### src/rtl/tm_frame_rx.sv
// tm_frame_rx: telemetry UART receiver, 0xEB 0x90 sync hunt, length/payload
// capture into a 64x8 RAM write port, additive checksum check.
// Ports: clk, rst (async, active-low), rxd (serial, idle high),
//   ram_addr/ram_din/ram_we (payload write port), frame_len (last good length),
//   frame_ok/frame_err (1-cycle result pulses), busy (frame in progress).
// Option: define TM_RX_PARITY_EN for 8E1 (even parity bit before stop).
module tm_frame_rx #(
    parameter int OVS_DIV = 26,
    parameter int MAX_LEN = 48,
    parameter int TIMEOUT = 32
) (
    input  logic       clk,
    input  logic       rst,
    input  logic       rxd,
    output logic [5:0] ram_addr,
    output logic [7:0] ram_din,
    output logic       ram_we,
    output logic [5:0] frame_len,
    output logic       frame_ok,
    output logic       frame_err,
    output logic       busy
);

    localparam int DIV_W    = $clog2(OVS_DIV);
    localparam int BIT_CLKS = 16 * OVS_DIV;
    localparam int BW       = $clog2(BIT_CLKS);
    localparam int GW       = $clog2(TIMEOUT + 1);

    // ---------------- input synchroniser ----------------
    logic [1:0] sync_q;
    logic       rxs;

    always_ff @(posedge clk or negedge rst) begin
        if (!rst) sync_q <= 2'b11;
        else      sync_q <= {sync_q[0], rxd};
    end

    assign rxs = sync_q[1];

    // ---------------- byte FSM ----------------
    typedef enum logic [2:0] {
        B_IDLE,
        B_START,
        B_DATA,
`ifdef TM_RX_PARITY_EN
        B_PAR,
`endif
        B_STOP
    } bstate_t;

    bstate_t          bs_q, bs_d;
    logic [DIV_W-1:0] div_q;
    logic [3:0]       tcnt_q;
    logic [2:0]       bit_q;
    logic [7:0]       shf_q;
    logic             tick;
    logic             samp;
    logic             par_err;
    logic             byte_vld;
    logic             byte_ferr;

    // Divider is held in IDLE so every sample point is
    // a fixed distance from the detected start edge.
    assign tick = (div_q == DIV_W'(OVS_DIV - 1));
    // Tick count 7 hits mid start bit, then every 16 ticks.
    assign samp = tick && (tcnt_q == 4'd7);

    always_ff @(posedge clk or negedge rst) begin
        if (!rst) bs_q <= B_IDLE;
        else      bs_q <= bs_d;
    end

    always_comb begin
        bs_d = bs_q;
        unique case (bs_q)
            B_IDLE:  if (!rxs) bs_d = B_START;
            B_START: if (samp) bs_d = rxs ? B_IDLE : B_DATA;
`ifdef TM_RX_PARITY_EN
            B_DATA:  if (samp && bit_q == 3'd7) bs_d = B_PAR;
            B_PAR:   if (samp) bs_d = B_STOP;
`else
            B_DATA:  if (samp && bit_q == 3'd7) bs_d = B_STOP;
`endif
            B_STOP:  if (samp) bs_d = B_IDLE;
            default: bs_d = B_IDLE;
        endcase
    end

    always_comb begin
        byte_vld  = 1'b0;
        byte_ferr = 1'b0;
        if (bs_q == B_STOP && samp) begin
            byte_vld  = rxs && !par_err;
            byte_ferr = !(rxs && !par_err);
        end
    end

    always_ff @(posedge clk or negedge rst) begin
        if (!rst) begin
            div_q  <= '0;
            tcnt_q <= '0;
            bit_q  <= '0;
            shf_q  <= '0;
        end else if (bs_q == B_IDLE) begin
            div_q  <= '0;
            tcnt_q <= '0;
            bit_q  <= '0;
        end else begin
            div_q <= tick ? '0 : div_q + 1'b1;
            if (tick) tcnt_q <= tcnt_q + 4'd1;
            if (bs_q == B_DATA && samp) begin
                shf_q <= {rxs, shf_q[7:1]};
                bit_q <= bit_q + 3'd1;
            end
        end
    end

`ifdef TM_RX_PARITY_EN
    logic par_err_q;

    always_ff @(posedge clk or negedge rst) begin
        if (!rst)                     par_err_q <= 1'b0;
        else if (bs_q == B_IDLE)      par_err_q <= 1'b0;
        else if (bs_q == B_PAR && samp)
            par_err_q <= (^shf_q) ^ rxs;
    end

    assign par_err = par_err_q;
`else
    assign par_err = 1'b0;
`endif

    // ---------------- frame parser ----------------
    typedef enum logic [2:0] {
        P_HUNT1,
        P_HUNT2,
        P_LEN,
        P_PAY,
        P_CHK
    } pstate_t;

    pstate_t   ps_q, ps_d;
    logic [5:0] len_q;
    logic [5:0] idx_q;
    logic [7:0] sum_q;
    logic       len_ok;
    logic       tmo;
    logic       ok_d, err_d, we_d;
    logic [BW-1:0] gap_clk_q;
    logic [GW-1:0] gap_bits_q;

    assign len_ok = (shf_q != 8'd0) && (shf_q <= 8'(MAX_LEN));
    assign busy   = (ps_q == P_PAY) || (ps_q == P_CHK);
    assign tmo    = busy && (gap_bits_q == GW'(TIMEOUT));

    always_ff @(posedge clk or negedge rst) begin
        if (!rst) ps_q <= P_HUNT1;
        else      ps_q <= ps_d;
    end

    always_comb begin
        ps_d = ps_q;
        if (byte_ferr || tmo) begin
            ps_d = P_HUNT1;
        end else if (byte_vld) begin
            unique case (ps_q)
                P_HUNT1: if (shf_q == 8'hEB) ps_d = P_HUNT2;
                P_HUNT2: begin
                    if (shf_q == 8'h90)      ps_d = P_LEN;
                    else if (shf_q != 8'hEB) ps_d = P_HUNT1;
                end
                P_LEN:   ps_d = len_ok ? P_PAY : P_HUNT1;
                P_PAY:   if (idx_q == len_q - 6'd1) ps_d = P_CHK;
                P_CHK:   ps_d = P_HUNT1;
                default: ps_d = P_HUNT1;
            endcase
        end
    end

    always_comb begin
        ok_d  = 1'b0;
        err_d = 1'b0;
        we_d  = 1'b0;
        if (byte_ferr) begin
            err_d = busy;
        end else if (tmo) begin
            err_d = 1'b1;
        end else if (byte_vld) begin
            unique case (1'b1)
                ps_q == P_LEN: err_d = !len_ok;
                ps_q == P_PAY: we_d  = 1'b1;
                ps_q == P_CHK: begin
                    ok_d  = (shf_q == sum_q);
                    err_d = (shf_q != sum_q);
                end
                default: ;
            endcase
        end
    end

    always_ff @(posedge clk or negedge rst) begin
        if (!rst) begin
            ram_we    <= 1'b0;
            ram_din   <= '0;
            ram_addr  <= '0;
            frame_ok  <= 1'b0;
            frame_err <= 1'b0;
            frame_len <= '0;
            len_q     <= '0;
            idx_q     <= '0;
            sum_q     <= '0;
        end else begin
            ram_we    <= we_d;
            frame_ok  <= ok_d;
            frame_err <= err_d;
            if (byte_vld && ps_q == P_LEN && len_ok) begin
                len_q <= shf_q[5:0];
                sum_q <= shf_q;
                idx_q <= '0;
            end
            if (we_d) begin
                ram_din  <= shf_q;
                ram_addr <= idx_q;
                sum_q    <= sum_q + shf_q;
                idx_q    <= idx_q + 6'd1;
            end
            if (ok_d) frame_len <= len_q;
        end
    end

    // Inter-byte gap, measured in bit times since the last byte.
    always_ff @(posedge clk or negedge rst) begin
        if (!rst) begin
            gap_clk_q  <= '0;
            gap_bits_q <= '0;
        end else if (!busy || byte_vld) begin
            gap_clk_q  <= '0;
            gap_bits_q <= '0;
        end else if (gap_clk_q == BW'(BIT_CLKS - 1)) begin
            gap_clk_q  <= '0;
            gap_bits_q <= gap_bits_q + 1'b1;
        end else begin
            gap_clk_q <= gap_clk_q + 1'b1;
        end
    end

endmodule
### config.mk
export PLATFORM = asap7
export DESIGN_NAME = tm_frame_rx
export DESIGN_NICKNAME = d
export VERILOG_FILES = /design/src/rtl/tm_frame_rx.sv
export SDC_FILE = /design/constraint.sdc
export NUM_CORES = 1
export LEC_CHECK = 0
export ABC_AREA = 0
export BUFFER_PORTS_ARGS = -buffer_cell BUFx2_ASAP7_75t_R
export CAP_MARGIN = 20
export CORE_MARGIN = 2
export CORE_UTILIZATION = 56
export CORNER = WC
export CTS_BUF_LIST = BUFx8_ASAP7_75t_R
export CTS_CLUSTER_DIAMETER = 10
export CTS_CLUSTER_SIZE = 10
export DETAILED_ROUTE_END_ITERATION = 8
export GPL_ROUTABILITY_DRIVEN = 0
export PLACE_DENSITY = 0.79
export REMOVE_ABC_BUFFERS = 1
export SETUP_SLACK_MARGIN = 15.0
export SYNTH_ARGS = -nofsm -noshare
export SYNTH_HDL_FRONTEND = slang
export SYNTH_SLANG_ARGS = --single-unit
### constraint.sdc
# times in ps, capacitances in fF
create_clock -name clk -period 1690 [get_ports clk]
set_clock_uncertainty 15 [all_clocks]
set_input_delay 84.5 -clock clk [delete_from_list [all_inputs] [get_ports clk]]
set_output_delay 84.5 -clock clk [all_outputs]
set_load 2 [all_outputs]
### asap7_excerpts/config.mk
# Some lines of asap7/config.mk
# The design's config.mk overrides what is set with ?=.
export DONT_USE_CELLS          = *x1p*_ASAP7* *xp*_ASAP7*
export DONT_USE_CELLS          += SDF* ICG*
export IO_PLACER_H             ?= M4
export IO_PLACER_V             ?= M5
export PLACE_DENSITY ?= 0.60
export MIN_ROUTING_LAYER       ?= M2
export MIN_CLK_ROUTING_LAYER   ?= M4
export MAX_ROUTING_LAYER       ?= M7
### asap7_excerpts/tech.lef
# Some lines of asap7/lef/asap7_tech_1x_201209.lef
LAYER M2
  TYPE ROUTING ;
  DIRECTION HORIZONTAL ;
  WIDTH 0.018 ;
  PITCH 0.045 0.036 ;
END M2
LAYER M3
  TYPE ROUTING ;
  DIRECTION VERTICAL ;
  PITCH 0.036 ;
  WIDTH 0.018 ;
END M3
LAYER M4
  TYPE ROUTING ;
  DIRECTION HORIZONTAL ;
  PITCH 0.048 ;
  WIDTH 0.024 ;
END M4
LAYER M5
  TYPE ROUTING ;
  DIRECTION VERTICAL ;
  PITCH 0.048 ;
  WIDTH 0.024 ;
END M5
LAYER M6
  TYPE ROUTING ;
  DIRECTION HORIZONTAL ;
  PITCH 0.064 ;
  WIDTH 0.032 ;
END M6
LAYER M7
  TYPE ROUTING ;
  DIRECTION VERTICAL ;
  PITCH 0.064 ;
  WIDTH 0.032 ;
  TYPE ROUTING ;
  DIRECTION VERTICAL ;
END M7
# Some lines of asap7/lef/asap7sc7p5t_28_R_1x_220121a.lef
SITE asap7sc7p5t
  CLASS CORE ;
  SIZE 0.054 BY 0.270 ;
END asap7sc7p5t
### asap7_excerpts/setRC.tcl
# Some lines of asap7/setRC.tcl
# Resistance in kohm and capacitance in fF, per um of wire. Final timing uses extracted values instead.
set_layer_rc -layer M2 -resistance 4.62311E-02 -capacitance 1.84542E-01
set_layer_rc -layer M3 -resistance 3.63251E-02 -capacitance 1.53955E-01
set_layer_rc -layer M4 -resistance 2.03083E-02 -capacitance 1.89434E-01
set_layer_rc -layer M5 -resistance 1.93005E-02 -capacitance 1.71593E-01
set_layer_rc -layer M6 -resistance 1.18619E-02 -capacitance 1.76146E-01
set_layer_rc -layer M7 -resistance 1.25311E-02 -capacitance 1.47030E-01
set_wire_rc -signal -resistance 3.23151E-02 -capacitance 1.73323E-01
set_wire_rc -clock -resistance 5.13971E-02 -capacitance 1.44549E-01
### asap7_excerpts/cells.lib
/* An excerpt, not the whole library; the values are those that the flow read. Cells: for some kinds
   of gate, the type with the most total area after synthesis of the first run. It also covers part
   of the worst setup path after synthesis of the first run. Delay tables are given for some arcs of
   that path, cut to the rows and columns near its slews and loads. Of an arc's conditions, only
   those that set its delay on the path are kept. All files have the units and conditions of the
   first. Other cells, attributes and tables are omitted. */
/* asap7/lib/NLDM/asap7sc7p5t_INVBUF_RVT_SS_nldm_220122.lib.gz */
library (asap7sc7p5t_INVBUF_RVT_SS_nldm_211120) {
  delay_model : table_lookup;
  capacitive_load_unit (1,ff);
  leakage_power_unit : "1pW";
  time_unit : "1ps";
  voltage_unit : "1V";
  nom_temperature : 100;
  nom_voltage : 0.63;
  operating_conditions (PVT_0P63V_100C) {
    process : 1;
    temperature : 100;
    voltage : 0.63;
  }
  lu_table_template (delay_template_7x7_x1) {
    variable_1 : input_net_transition;
    variable_2 : total_output_net_capacitance;
  }
  cell (BUFx3_ASAP7_75t_R) {
    area : 0.08748;
    pin (Y) {
      direction : output;
      function : "A";
      timing () {
        related_pin : "A";
        timing_sense : positive_unate;
        timing_type : combinational;
        cell_fall (delay_template_7x7_x1) {
          index_1 ("20, 40");
          index_2 ("2.88, 5.76");
          values ( \
            "33.4763, 39.1304", \
            "40.4033, 46.0787" \
          );
        }
      }
    }
    pin (A) {
      direction : input;
      capacitance : 0.587707;
    }
  }
}
/* asap7/lib/NLDM/asap7sc7p5t_OA_RVT_SS_nldm_211120.lib.gz */
library (asap7sc7p5t_OA_RVT_SS_nldm_211120) {
  cell (OA21x2_ASAP7_75t_R) {
    area : 0.10206;
    leakage_power () {
      value : 2495.68;
    }
    pin (Y) {
      direction : output;
      function : "(A1 * B) + (A2 * B)";
    }
    pin (A1) {
      direction : input;
      capacitance : 0.513005;
    }
    pin (A2) {
      direction : input;
      capacitance : 0.542924;
    }
    pin (B) {
      direction : input;
      capacitance : 0.531608;
    }
  }
}
/* asap7/lib/NLDM/asap7sc7p5t_SEQ_RVT_SS_nldm_220123.lib */
library (asap7sc7p5t_SEQ_RVT_SS_nldm_220123) {
  lu_table_template (delay_template_7x7) {
    variable_1 : input_net_transition;
    variable_2 : total_output_net_capacitance;
  }
  cell (DFFASRHQNx1_ASAP7_75t_R) {
    area : 0.37908;
    leakage_power () {
      value : 4004.39;
    }
    pin (QN) {
      direction : output;
      function : "IQN";
      timing () {
        related_pin : "CLK";
        timing_sense : non_unate;
        timing_type : rising_edge;
        cell_fall (delay_template_7x7) {
          index_1 ("5, 10, 20");
          index_2 ("1.44, 2.88, 5.76");
          values ( \
            "89.6984, 103.894, 124.444", \
            "91.5516, 105.75, 126.286", \
            "95.2297, 109.433, 129.978" \
          );
        }
      }
    }
    pin (CLK) {
      direction : input;
      capacitance : 0.433982;
    }
    pin (D) {
      direction : input;
      capacitance : 0.527811;
    }
    pin (RESETN) {
      direction : input;
      capacitance : 0.704025;
    }
    pin (SETN) {
      direction : input;
      capacitance : 1.02641;
    }
    ff (IQN,IQNN) {
      clear : "!SETN";
      clocked_on : "CLK";
      next_state : "!D";
      preset : "!RESETN";
    }
  }
}
/* asap7/lib/NLDM/asap7sc7p5t_SIMPLE_RVT_SS_nldm_211120.lib.gz */
library (asap7sc7p5t_SIMPLE_RVT_SS_nldm_211120) {
  lu_table_template (delay_template_7x7_x1) {
    variable_1 : input_net_transition;
    variable_2 : total_output_net_capacitance;
  }
  cell (AND2x2_ASAP7_75t_R) {
    area : 0.08748;
    pin (Y) {
      direction : output;
      function : "(A * B)";
      timing () {
        related_pin : "B";
        timing_sense : positive_unate;
        timing_type : combinational;
        cell_rise (delay_template_7x7_x1) {
          index_1 ("5, 10, 20, 40");
          index_2 ("1.44, 2.88");
          values ( \
            "27.9971, 33.6814", \
            "29.6422, 35.3243", \
            "32.8624, 38.5289", \
            "39.1545, 44.7979" \
          );
        }
      }
    }
    pin (A) {
      direction : input;
      capacitance : 0.447496;
    }
    pin (B) {
      direction : input;
      capacitance : 0.490388;
    }
  }
  cell (NAND2x1_ASAP7_75t_R) {
    area : 0.08748;
    leakage_power () {
      value : 1019.9;
    }
    pin (Y) {
      direction : output;
      function : "(!A) + (!B)";
    }
    pin (A) {
      direction : input;
      capacitance : 0.924899;
    }
    pin (B) {
      direction : input;
      capacitance : 0.924444;
    }
  }
  cell (OR2x2_ASAP7_75t_R) {
    area : 0.08748;
    pin (Y) {
      direction : output;
      function : "(A) + (B)";
      timing () {
        related_pin : "B";
        timing_sense : positive_unate;
        timing_type : combinational;
        cell_fall (delay_template_7x7_x1) {
          index_1 ("20, 40");
          index_2 ("1.44, 2.88");
          values ( \
            "38.7949, 44.0292", \
            "45.0362, 50.2291" \
          );
        }
      }
    }
    pin (A) {
      direction : input;
      capacitance : 0.473034;
    }
    pin (B) {
      direction : input;
      capacitance : 0.486821;
    }
  }
  cell (OR4x1_ASAP7_75t_R) {
    area : 0.10206;
    pin (Y) {
      direction : output;
      function : "(A) + (B) + (C) + (D)";
      timing () {
        related_pin : "D";
        timing_sense : positive_unate;
        timing_type : combinational;
        cell_fall (delay_template_7x7_x1) {
          index_1 ("40, 80, 160");
          index_2 ("0.72, 1.44, 2.88, 5.76");
          values ( \
            "62.8918, 69.2171, 79.3043, 96.0238", \
            "68.3739, 74.7798, 84.9038, 101.72", \
            "75.2236, 81.9544, 92.5313, 109.861" \
          );
        }
      }
    }
    pin (A) {
      direction : input;
      capacitance : 0.553988;
    }
    pin (B) {
      direction : input;
      capacitance : 0.50988;
    }
    pin (C) {
      direction : input;
      capacitance : 0.505853;
    }
    pin (D) {
      direction : input;
      capacitance : 0.524946;
    }
  }
  cell (OR5x1_ASAP7_75t_R) {
    area : 0.11664;
    pin (Y) {
      direction : output;
      function : "(A) + (B) + (C) + (D) + (E)";
      timing () {
        related_pin : "E";
        timing_sense : positive_unate;
        timing_type : combinational;
        cell_fall (delay_template_7x7_x1) {
          index_1 ("10, 20, 40, 80, 160");
          index_2 ("0.72, 1.44, 2.88, 5.76");
          values ( \
            "71.802, 78.8959, 90.0949, 108.141", \
            "73.7134, 80.7947, 91.9709, 110.042", \
            "76.7967, 83.8743, 95.0801, 113.129", \
            "81.9727, 89.0235, 100.183, 118.266", \
            "88.1221, 95.5176, 107.078, 125.597" \
          );
        }
      }
    }
    pin (A) {
      direction : input;
      capacitance : 0.483058;
    }
    pin (B) {
      direction : input;
      capacitance : 0.434739;
    }
    pin (C) {
      direction : input;
      capacitance : 0.433194;
    }
    pin (D) {
      direction : input;
      capacitance : 0.434474;
    }
    pin (E) {
      direction : input;
      capacitance : 0.47167;
    }
  }
  cell (XOR2x2_ASAP7_75t_R) {
    area : 0.16038;
    pin (Y) {
      direction : output;
      function : "(A * !B) + (!A * B)";
      timing () {
        related_pin : "B";
        timing_sense : negative_unate;
        timing_type : combinational;
        when : "A";
        cell_rise (delay_template_7x7_x1) {
          index_1 ("10, 20, 40");
          index_2 ("1.44, 2.88");
          values ( \
            "49.7618, 55.7399", \
            "53.2917, 59.2748", \
            "59.9333, 65.8999" \
          );
        }
      }
    }
    pin (A) {
      direction : input;
      capacitance : 0.847255;
    }
    pin (B) {
      direction : input;
      capacitance : 0.901156;
    }
  }
}
# == Cells and area after synthesis of the first run, for the excerpt's cell types ==
# synth_cell_usage
lib_cell,count,total_area_um2
DFFASRHQNx1,85,32.222
NAND2x1,49,4.287
OA21x2,39,3.980
XOR2x2,10,1.604
AND2x2,15,1.312
OR4x1,9,0.919
OR5x1,7,0.816
OR2x2,8,0.700
BUFx3,4,0.350
other types (28),278,26.127
all cells,504,72.317

# == Cell delays on the worst setup path before layout of the first run ==
# Ideal clock, no wire load.
# synth_launch
path_kind,flip-flop to flip-flop
launch_clock_arrival_ps,0.0
# synth_path_arcs
lib_cell,arc,edges,in_slew_ps,load_cap_fF,arc_delay_ps,t_out_ps
DFFASRHQNx1,CLK->QN,rise->fall,0.0,3.30,105.0,105.0
OR5x1,E->Y,fall->fall,64.0,0.59,78.6,183.6
BUFx3,A->Y,fall->fall,24.8,4.48,38.3,221.9
OR5x1,E->Y,fall->fall,22.5,3.45,95.9,317.8
OR4x1,D->Y,fall->fall,54.5,1.91,74.5,392.4
OR2x2,B->Y,fall->fall,35.3,2.78,48.4,440.8
XOR2x2,B->Y,fall->rise,24.8,0.49,50.9,491.7
AND2x2,B->Y,rise->rise,14.8,0.53,27.6,519.3
# synth_path_end
arrival_time_ps,519.3
required_ps,1641.1
setup_slack_ps,1121.7

==> results of run 1 <==
[stage by stage]
stage / setup slack [ps] / hold slack (ps) / instance area [um2] / power [uW] / instances
2_1_floorplan: 1089 / 26.7 / 73.4 / 28.9 / 553
3_3_place_gp: 1053 / 52.8 / 77.8 / 29.9 / 663
3_5_place_dp: 1038 / 54.7 / 77.8 / 30.0 / 663
4_1_cts: 1035 / 14.7 / 80.0 / 61.9 / 680
5_1_grt: 1005 / 12.7 / 80.0 / 63.8 / 680
6_report: 1032 / 15.7 / 80.0 / 61.4 / 680
[flip-flops by register name, summed over array words and instances, names as in the netlist, 2 cells and up]
register    cells
bit_q           3
bs_q            2
div_q           5
frame_len       6
gap_bits_q      6
gap_clk_q       9
idx_q           6
len_q           6
ps_q            3
ram_addr        6
ram_din         8
shf_q           8
sum_q           8
sync_q          2
tcnt_q          4
[power breakdown]
| part | internal, uW | switching (uW) |
|---|---|---|
| Combinational | 0.133 | 2.02 |
| Sequential | 26.3 | 0.0376 |
| Clock | 15.5 | 16.6 |
[path summary, 6_finish.rpt]
check,start,to
hold reg to reg,sync_q[0],sync_q[1]
min in group asynchronous,rst,ram_addr[2]
setup reg to reg,bs_q[1],sum_q[5]
setup / recovery,bs_q[1],sum_q[5]
hold / removal,rxd,sync_q[0]
max in group asynchronous,rst,sync_q[0]
[cells in the final DEF (no fill, tap or decap), drive strengths merged, types with 6 or more instances in the layout]
cell type / n
AND2: 15
AND3: 37
AND4: 9
AND5: 6
AO21: 17
AOI21: 9
BUF: 38
DFFASRHQN: 85
INV: 68
NAND2: 49
NOR2: 11
OA21: 39
OAI21: 13
OR2: 8
OR3: 24
OR4: 9
OR5: 7
TIEHI: 85
XNOR2: 19
XOR2: 10
[what timing repair did]
item / CTS / global route
endpoints found under the hold margin: 1 / 0
hold buffers: 1 / 0
gates resized for setup: 0 / 0
[critical path, stage by stage (launching register included)]
cell and delay (ps):
DFFASRHQNx1 150, INVx1 47, AND4x1 69, NAND2x1 30, OR3x1 79, INVx1 106, AO21x1 82, OA22x2 52
OAI21x1 16
[cell type report]
class	count	area, um2
inverters	61	2.67
flip-flops and latches	85	32.2
well taps	82	2.39
clock buffers	9	1.57
tie cells	85	3.72
fillers	645	44.9
clock inverters	7	0.510
multi-input cells	322	34.8
repair buffers	29	2.14
[Yosys cell counts, types with 6 or more instances]
master       instances  share of area [%]
NOR2x1              11                1.3
BUFx2               31                3.1
AOI21x1              9                1.5
AND3x1              36                4.4
OR5x1                7                1.1
XNOR2x2             19                4.2
AND5x1               6               0.97
OR2x2                8               0.97
AND2x2              15                1.8
XOR2x2              10                2.2
DFFASRHQNx1         85                 45
OR4x1                9                1.3
INVx1               61                3.7
OR3x1               24                2.9
AO21x1              17                2.1
OA21x2              39                5.5
OAI21x1             13                2.1
AND4x1               9                1.3
NAND2x1             49                5.9
[cells by family after synthesis]
kind of cell,count (synthesis),synth area share [%]
AO/OA/AOI/OAI,105,16.8
XOR/XNOR,29,6.43
adder cells (fa/ha/maj),7,1.47
buffers and inverters,96,7.30
flip-flops,85,44.6
other,1,0.0605
AND/OR/NAND/NOR,181,23.4
[routing by layer]
layer / track usage [%] / up-vias / wire length [um]
M1: - / 1796 / -
M2: 14.9 / 2733 / 458
M3: 14.3 / 228 / 691
M4: 1.52 / 28 / 98
M5: 1.89 / 0 / 20
M6: 0 / 0 / 0
M7: 0 / - / 0
==> out/qor.yml, run 1 <==
chipHeight_um: 15.4
postLayoutCoreUtil_pct: 64.0
clkSinkCount: 85
design.die.area_um2: 236
dp_hpwl_um: 925
synth_cell_types: 37
r2r_cells: 8
grt_use_total_pct: 6.72
slew_violations: 0
final_hold_viol_count: 0
peakVddDrop_uv: 708
yosysWarnings: 1
final_nets: 598
maxClockFrequency_mhz: 1520
netlist_instances: 504
synth.yosys.seq_area_share_pct: 44.6
diodes: 0
status: "completed"
cp-end-kind: "flop"
r2r_slack_ps: 1032
syn_area_um2: 72.3
setup_violations: 0
core.rowCount: 41
ioPinCount: 27
powerDensity_mw_per_mm2: 768
drv_cap: 0
grt_pass1_vias: 4276
htreeDepth: 3
first_pass_iters: 4
rsz0062_at_grt: "false"
synthFlopType: "DFFASRHQNx1"
worst_pin_slew_ps: 239
drive_gt1_share_pct: 25.8
ys_ff_latch: 85
synthArstFlopShare_pct: 100
cts_tree: "done"
slew_headroom_pct: 25.4
crit_type: "reg -> reg"
post_drt_wl_per_cell_um: 1.86
cts_setup_buffers: 0
cts_made_buffers: 9
vias: 4785
drc: 0
crit_fanout: 13
routed_via_density: 7.04
clockBufferDepth: 2
syn_area_per_cell_um2: 0.143
clock-root-buffer: "BUFx8"
antenna_left: 0
grt_start_max_net_pins: 57
start_util_pct: 57.9
core_um2: 125
hp-class: "in -> reg"
wl_mm: 1.27
grt_pass1_wl_mm: 2.07
p_leak_uw: 0.915
io_buffers: 26
hold_path_depth: 2
setup-tns-final_ps: 0
cp_data_arrival_time_ps: 711
drt-initial-drc-count: 137
syn_to_final_growth_pct: 10.6
clk_pin_slew_ps: 26
fin_crit_ps: 658
fin_crit_sh_pct: 38.9
required_ps: 1744
start_kind: "flop"
die_w_um: 15.4
clk_latency_ps: 78
grt_overflow: 0
(Power assumes the default switching activity.)
==> run 2, diff against run 1 <==
- clock period: 1690 -> 660 ps (I/O delays scaled with it)
==> out/qor.yml, run 2 (synthesis results as in run 1) <==
finalPower_uw: 163  # +170%
setup_violations: 0  # unchanged
wl_mm: 1.28  # +0.95%
cp-end-kind: "flop"
slew_violations: 0  # unchanged
status: "finished with violations"
peakVddDrop_uv: 1840  # +160%
clk_pin_slew_ps: 26  # about the same
m2_usage_pct: 14.7  # -0.23 points
cp_data_arrival_time_ps: 639  # -72 ps
io_buffers: 26  # unchanged
routed_via_density: 6.97  # -0.91%
drc: 0  # unchanged
fillers: 649  # +0.62%
final_hold_viol_count: 1  # +1
use_m3_pct: 14.6  # +0.32 points
required_ps: 693  # -1051 ps
hp-class: "in -> async"
maxClockFrequency_mhz: 1650  # +8.5%
r2r_slack_ps: 54  # -978 ps
clk_latency_ps: 79  # about the same
grt_pass1_vias: 4458  # +4.3%
drt-initial-drc-count: 115  # -16%
die_w_um: 15.4  # unchanged
start_util_pct: 57.9  # unchanged
design.die.area_um2: 236  # unchanged
clock-root-buffer: "BUFx8"
core.rowCount: 41  # unchanged
regMostFlops: "gap_clk_q"
dp_hpwl_um: 951  # +2.9%
drv_cap: 0  # unchanged
drive_gt1_share_pct: 27.6  # +1.9 points
grt_pass1_wl_mm: 2.09  # +0.92%
cts_hold_buf: 4  # +3
cts_tree: "done"
cts_resized: 0  # unchanged
powerDensity_mw_per_mm2: 2000  # +160%
crit_fanout: 5  # -8
clockBufferDepth: 2  # unchanged
vias: 4839  # +1.1%
core_um2: 125  # unchanged
post_drt_wl_per_cell_um: 1.84  # -1.1%
syn_to_final_growth_pct: 12.4
final_nets: 612  # +2.3%
worst_pin_slew_ps: 255  # +16.4 ps
cts_setup_buffers: 0  # unchanged
gr-max-usage-layer: "M2"
htreeDepth: 3  # unchanged
start_kind: "flop"
clkSinkCount: 85  # unchanged
grt_start_max_net_pins: 65  # +14%
slew_headroom_pct: 20.2  # -5.1 points
diodes: 0  # unchanged
most-common-layout-cells: "DFFASRHQNx1 (85), TIEHIx1 (85), INVx1 (61), NAND2x1 (49), BUFx2 (40)"
fin_crit_ps: 606  # -51.6 ps
setup-tns-final_ps: 0  # unchanged
grt_overflow: 0  # unchanged
violations: "negative hold slack"
grt_use_total_pct: 6.83  # +0.11 points
largest_reg_flops: 9  # unchanged
crit_type: "reg -> reg"
first_pass_iters: 2  # -2
ioPinCount: 27  # unchanged
chipHeight_um: 15.4  # unchanged
antenna_left: 0  # unchanged
p_leak_uw: 0.943  # +3.1%
m4_usage_pct: 1.63  # +0.10 points
cts_made_buffers: 9  # unchanged
fin_crit_sh_pct: 91.8  # +53 points
rsz0062_at_grt: "false"
finalHoldWorstSlack_ps: -2.17  # -17.8 ps
## run 2: cell type report
class	count	area (um2)	area share [%]
clock buffers	11	1.92	2.37
clock inverters	5	0.408	0.502
inverters	61	2.67	3.28
multi-input cells	322	34.8	42.8
flip-flops and latches	85	32.2	39.6
well taps	82	2.39	2.94
tie cells	85	3.72	4.57
repair buffers	43	3.19	3.93
## run 2: metrics by stage
stage | worst slack (ps) | utilization [%] | instance area (um2) | std cells
after floorplan | 58.7 | - | 73.4 | 553
after global placement | 72.4 | 63.0 | 78.7 | 674
after detailed placement | 58.9 | 63.0 | 78.7 | 674
after CTS | 54.4 | 65.1 | 81.3 | 694
after global routing | 35.8 | 65.1 | 81.3 | 694
final | 54.1 | 65.1 | 81.3 | 694
## run 2: path summary, 6_finish.rpt
check	end	start	cells after the start
min in group clk	sync_q[0]	rxd	4
setup / recovery	sum_q[7]	shf_q[1]	10
hold / removal	ram_addr[2]	rst	2
setup reg to reg	sum_q[7]	shf_q[1]	10
max in group asynchronous	sum_q[2]	rst	3
hold reg to reg	sync_q[1]	sync_q[0]	1
## run 2: report_power, final
group	internal (uW)	switching, uW	total (uW)
clock network	46.9	41.9	88.8
registers	67.3	0.0982	67.6
logic	0.549	5.19	6.48
## run 2: metal layers
layer / wire length (um) / share of wire (%) / up-vias
M1: - / - / 1824
M2: 453 / 35 / 2729
M3: 688 / 54 / 249
M4: 105 / 8.2 / 37
M5: 32 / 2.5 / 0
M6: 0 / 0 / 0
M7: 0 / 0 / -
## run 2: critical path, stage by stage (launching register included)
cell and delay, ps:
DFFASRHQNx1 118, INVx1 53, FAx1 46, INVx1 32, FAx1 56, MAJx2 64, OA221x2 53, AOI211x1 26
XNOR2x2 62, OAI21x1 18, AO21x1 33
==> run 3, diff against run 2 <==
--- a/config.mk
+++ b/config.mk
@@ -17,4 +17,5 @@
 export DETAILED_ROUTE_END_ITERATION = 8
 export GPL_ROUTABILITY_DRIVEN = 0
+export MAX_ROUTING_LAYER = M5
 export PLACE_DENSITY = 0.79
 export REMOVE_ABC_BUFFERS = 1
==> constraint.sdc (replaced) <==
# times in ps, capacitances in fF
create_clock -name clk -period 660 [get_ports clk]
set_clock_uncertainty 15 [all_clocks]
set_input_delay 132 -clock clk [delete_from_list [all_inputs] [get_ports clk]]
set_output_delay 132 -clock clk [all_outputs]
set_load 2 [all_outputs]
==> out/qor.yml, run 3 (synthesis results as in run 1) <==
cts_setup_buffers: 0  # unchanged
stdcell_area_um2: 80.9  # -0.47%
drive_gt1_share_pct: 26.9  # -0.76 points
most-common-layout-cells: "DFFASRHQNx1 (85), TIEHIx1 (85), INVx1 (62), NAND2x1 (49), OA21x2 (39)"
diodes: 0  # unchanged
routed_via_density: 6.90  # -1.1%
cts_tree: "done"
first_pass_iters: 3  # +1
p_int_uw: 114  # -0.88%
grt_pass1_vias: 4361  # -2.2%
clkSinkCount: 85  # unchanged
finalPower_uw: 160  # -2.0%
slowest_delay_ps: 117  # about the same
cts_made_buffers: 9  # unchanged
setup-tns-final_ps: 0  # unchanged
syn_to_final_growth_pct: 11.9
post_drt_wl_per_cell_um: 1.85  # +0.17%
fin_crit_ps: 606  # -0.234 ps
slowest_stage: "DFFASRHQNx1"
start_kind: "flop"
post_dp_cell_area_um2: 78.7  # about the same
fin_crit_sh_pct: 91.8  # about the same
setup_violations: 0  # unchanged
antenna_left: 0  # unchanged
p_leak_uw: 0.938  # -0.55%
final_nets: 608  # -0.65%
ioPinCount: 27  # unchanged
dp_cells: 674  # unchanged
grt_overflow: 0  # unchanged
final_cells: 689  # -0.72%
crit_type: "reg -> reg"
powerDensity_mw_per_mm2: 1970  # -1.5%
slew_headroom_pct: 18.8  # -1.4 points
wl_mm: 1.27  # -0.55%
die_w_um: 15.4  # unchanged
drv_cap: 0  # unchanged
core.rowCount: 41  # unchanged
peakVddDrop_uv: 1870  # +1.7%
design.die.area_um2: 236  # unchanged
status: "completed"
dp_hpwl_um: 954  # +0.27%
p_switching_uw: 45.0  # -4.8%
largest_reg_flops: 9  # unchanged
io_buffers: 26  # unchanged
pwr-share-comb_pct: 3.9  # about the same
netSwitchingFraction_pct: 28.2  # -0.81 points
clockBufferDepth: 2  # unchanged
maxClockFrequency_mhz: 1650  # about the same
cp_data_arrival_time_ps: 638  # about the same
start_util_pct: 57.9  # unchanged
path_cells: "INVx1, FAx1, INVx1, FAx1, MAJx2, OA221x2, AOI211x1, XNOR2x2, OAI21x1, AO21x1"
drc: 0  # unchanged
clk_pin_slew_ps: 24  # -2 ps
slew_violations: 0  # unchanged
rsz0062_at_grt: "false"
final_hold_viol_count: 0  # -1
drt-initial-drc-count: 121  # +5.2%
required_ps: 692  # about the same
seqPwrFrac_pct: 42.4  # +0.9 points
core_um2: 125  # unchanged
grt_use_total_pct: 8.84  # +2.0 points
cts_resized: 0  # unchanged
vias: 4753  # -1.8%
grt_start_max_net_pins: 65  # unchanged
chipHeight_um: 15.4  # unchanged
clock-root-buffer: "BUFx8"
grt_pass1_wl_mm: 2.06  # -1.5%
clockPowerShare_pct: 53.7  # -0.8 points
regMostFlops: "gap_clk_q"
hp-class: "in -> reg"
cp-end-kind: "flop"
clk_latency_ps: 77  # about the same
htreeDepth: 3  # unchanged
worst_pin_slew_ps: 260  # +4.55 ps
crit_fanout: 5  # unchanged
cts_hold_buf: 0  # -4
==> run 3: cell count changes in the layout (fill, tap and decap cells not counted), sizes merged <==
cell | previous run | this run
INV | 66 | 65
BUF | 54 | 50
==> run 3: power by group through the flow <==
stage                     registers [uW]  logic [uW]  clock network, uW
final                               67.6        6.23               85.8
after CTS                           67.6        6.11               87.4
after floorplan                     69.3        3.40                  0
after detailed placement            69.3        6.11                  0
after global placement              69.3        6.06                  0
after global routing                67.5        6.78               91.8
==> run 3: final timing paths <==
kind | start | endpoint | slack (ps) | depth (start not counted)
worst max register to register | shf_q[1] | sum_q[7] | 54 | 10
worst min register to register | sync_q[0] | sync_q[1] | 54 | 1
worst max-delay path | shf_q[1] | sum_q[7] | 54 | 10
worst min-delay path | rxd | sync_q[0] | 40 | 1
max in group asynchronous | rst | sum_q[2] | 363 | 2
min in group asynchronous | rst | ram_addr[2] | 78 | 1
==> run 3: cell type report <==
cell class	instances	area, um2
Sequential cell	85	32.2
Tap cell	82	2.39
Inverter	61	2.67
Timing Repair Buffer	39	2.93
Clock buffer	11	1.92
Fill cell	664	44.0
Tie cell	85	3.72
Multi-Input combinational cell	322	34.8
Clock inverter	4	0.292
==> run 3: worst max-delay path, delay by kind of cell, from the launching register on <==
| family | cells | cell delay (ps) |
|---|---|---|
| DFF | 1 | 117 |
| xor gates and xnor gates | 1 | 62 |
| buffers and inverters | 2 | 84 |
| AOI/OAI and AO/OA | 4 | 131 |
| adders and majority gates | 3 | 165 |
==> run 3: per-stage QoR <==
step | util (%) | worst slack (ps) | hold WS, ps
final | 64.8 | 54.3 | 39.6
after global routing | 64.8 | 31.3 | 34.3
after CTS | 64.8 | 57.6 | 36.9
after detailed placement | 63.0 | 62.7 | 54.3
after global placement | 63.0 | 72.3 | 52.9
after floorplan | - | 58.7 | 52.2
==> run 3: routing by layer <==
metal / track usage, % / vias up / routed length (um)
M7: - / - / 0
M6: - / 0 / 0
M5: 2.10 / 0 / 26
M4: 1.61 / 29 / 92
M3: 14.9 / 227 / 698
M2: 14.2 / 2682 / 454
M1: - / 1815 / -
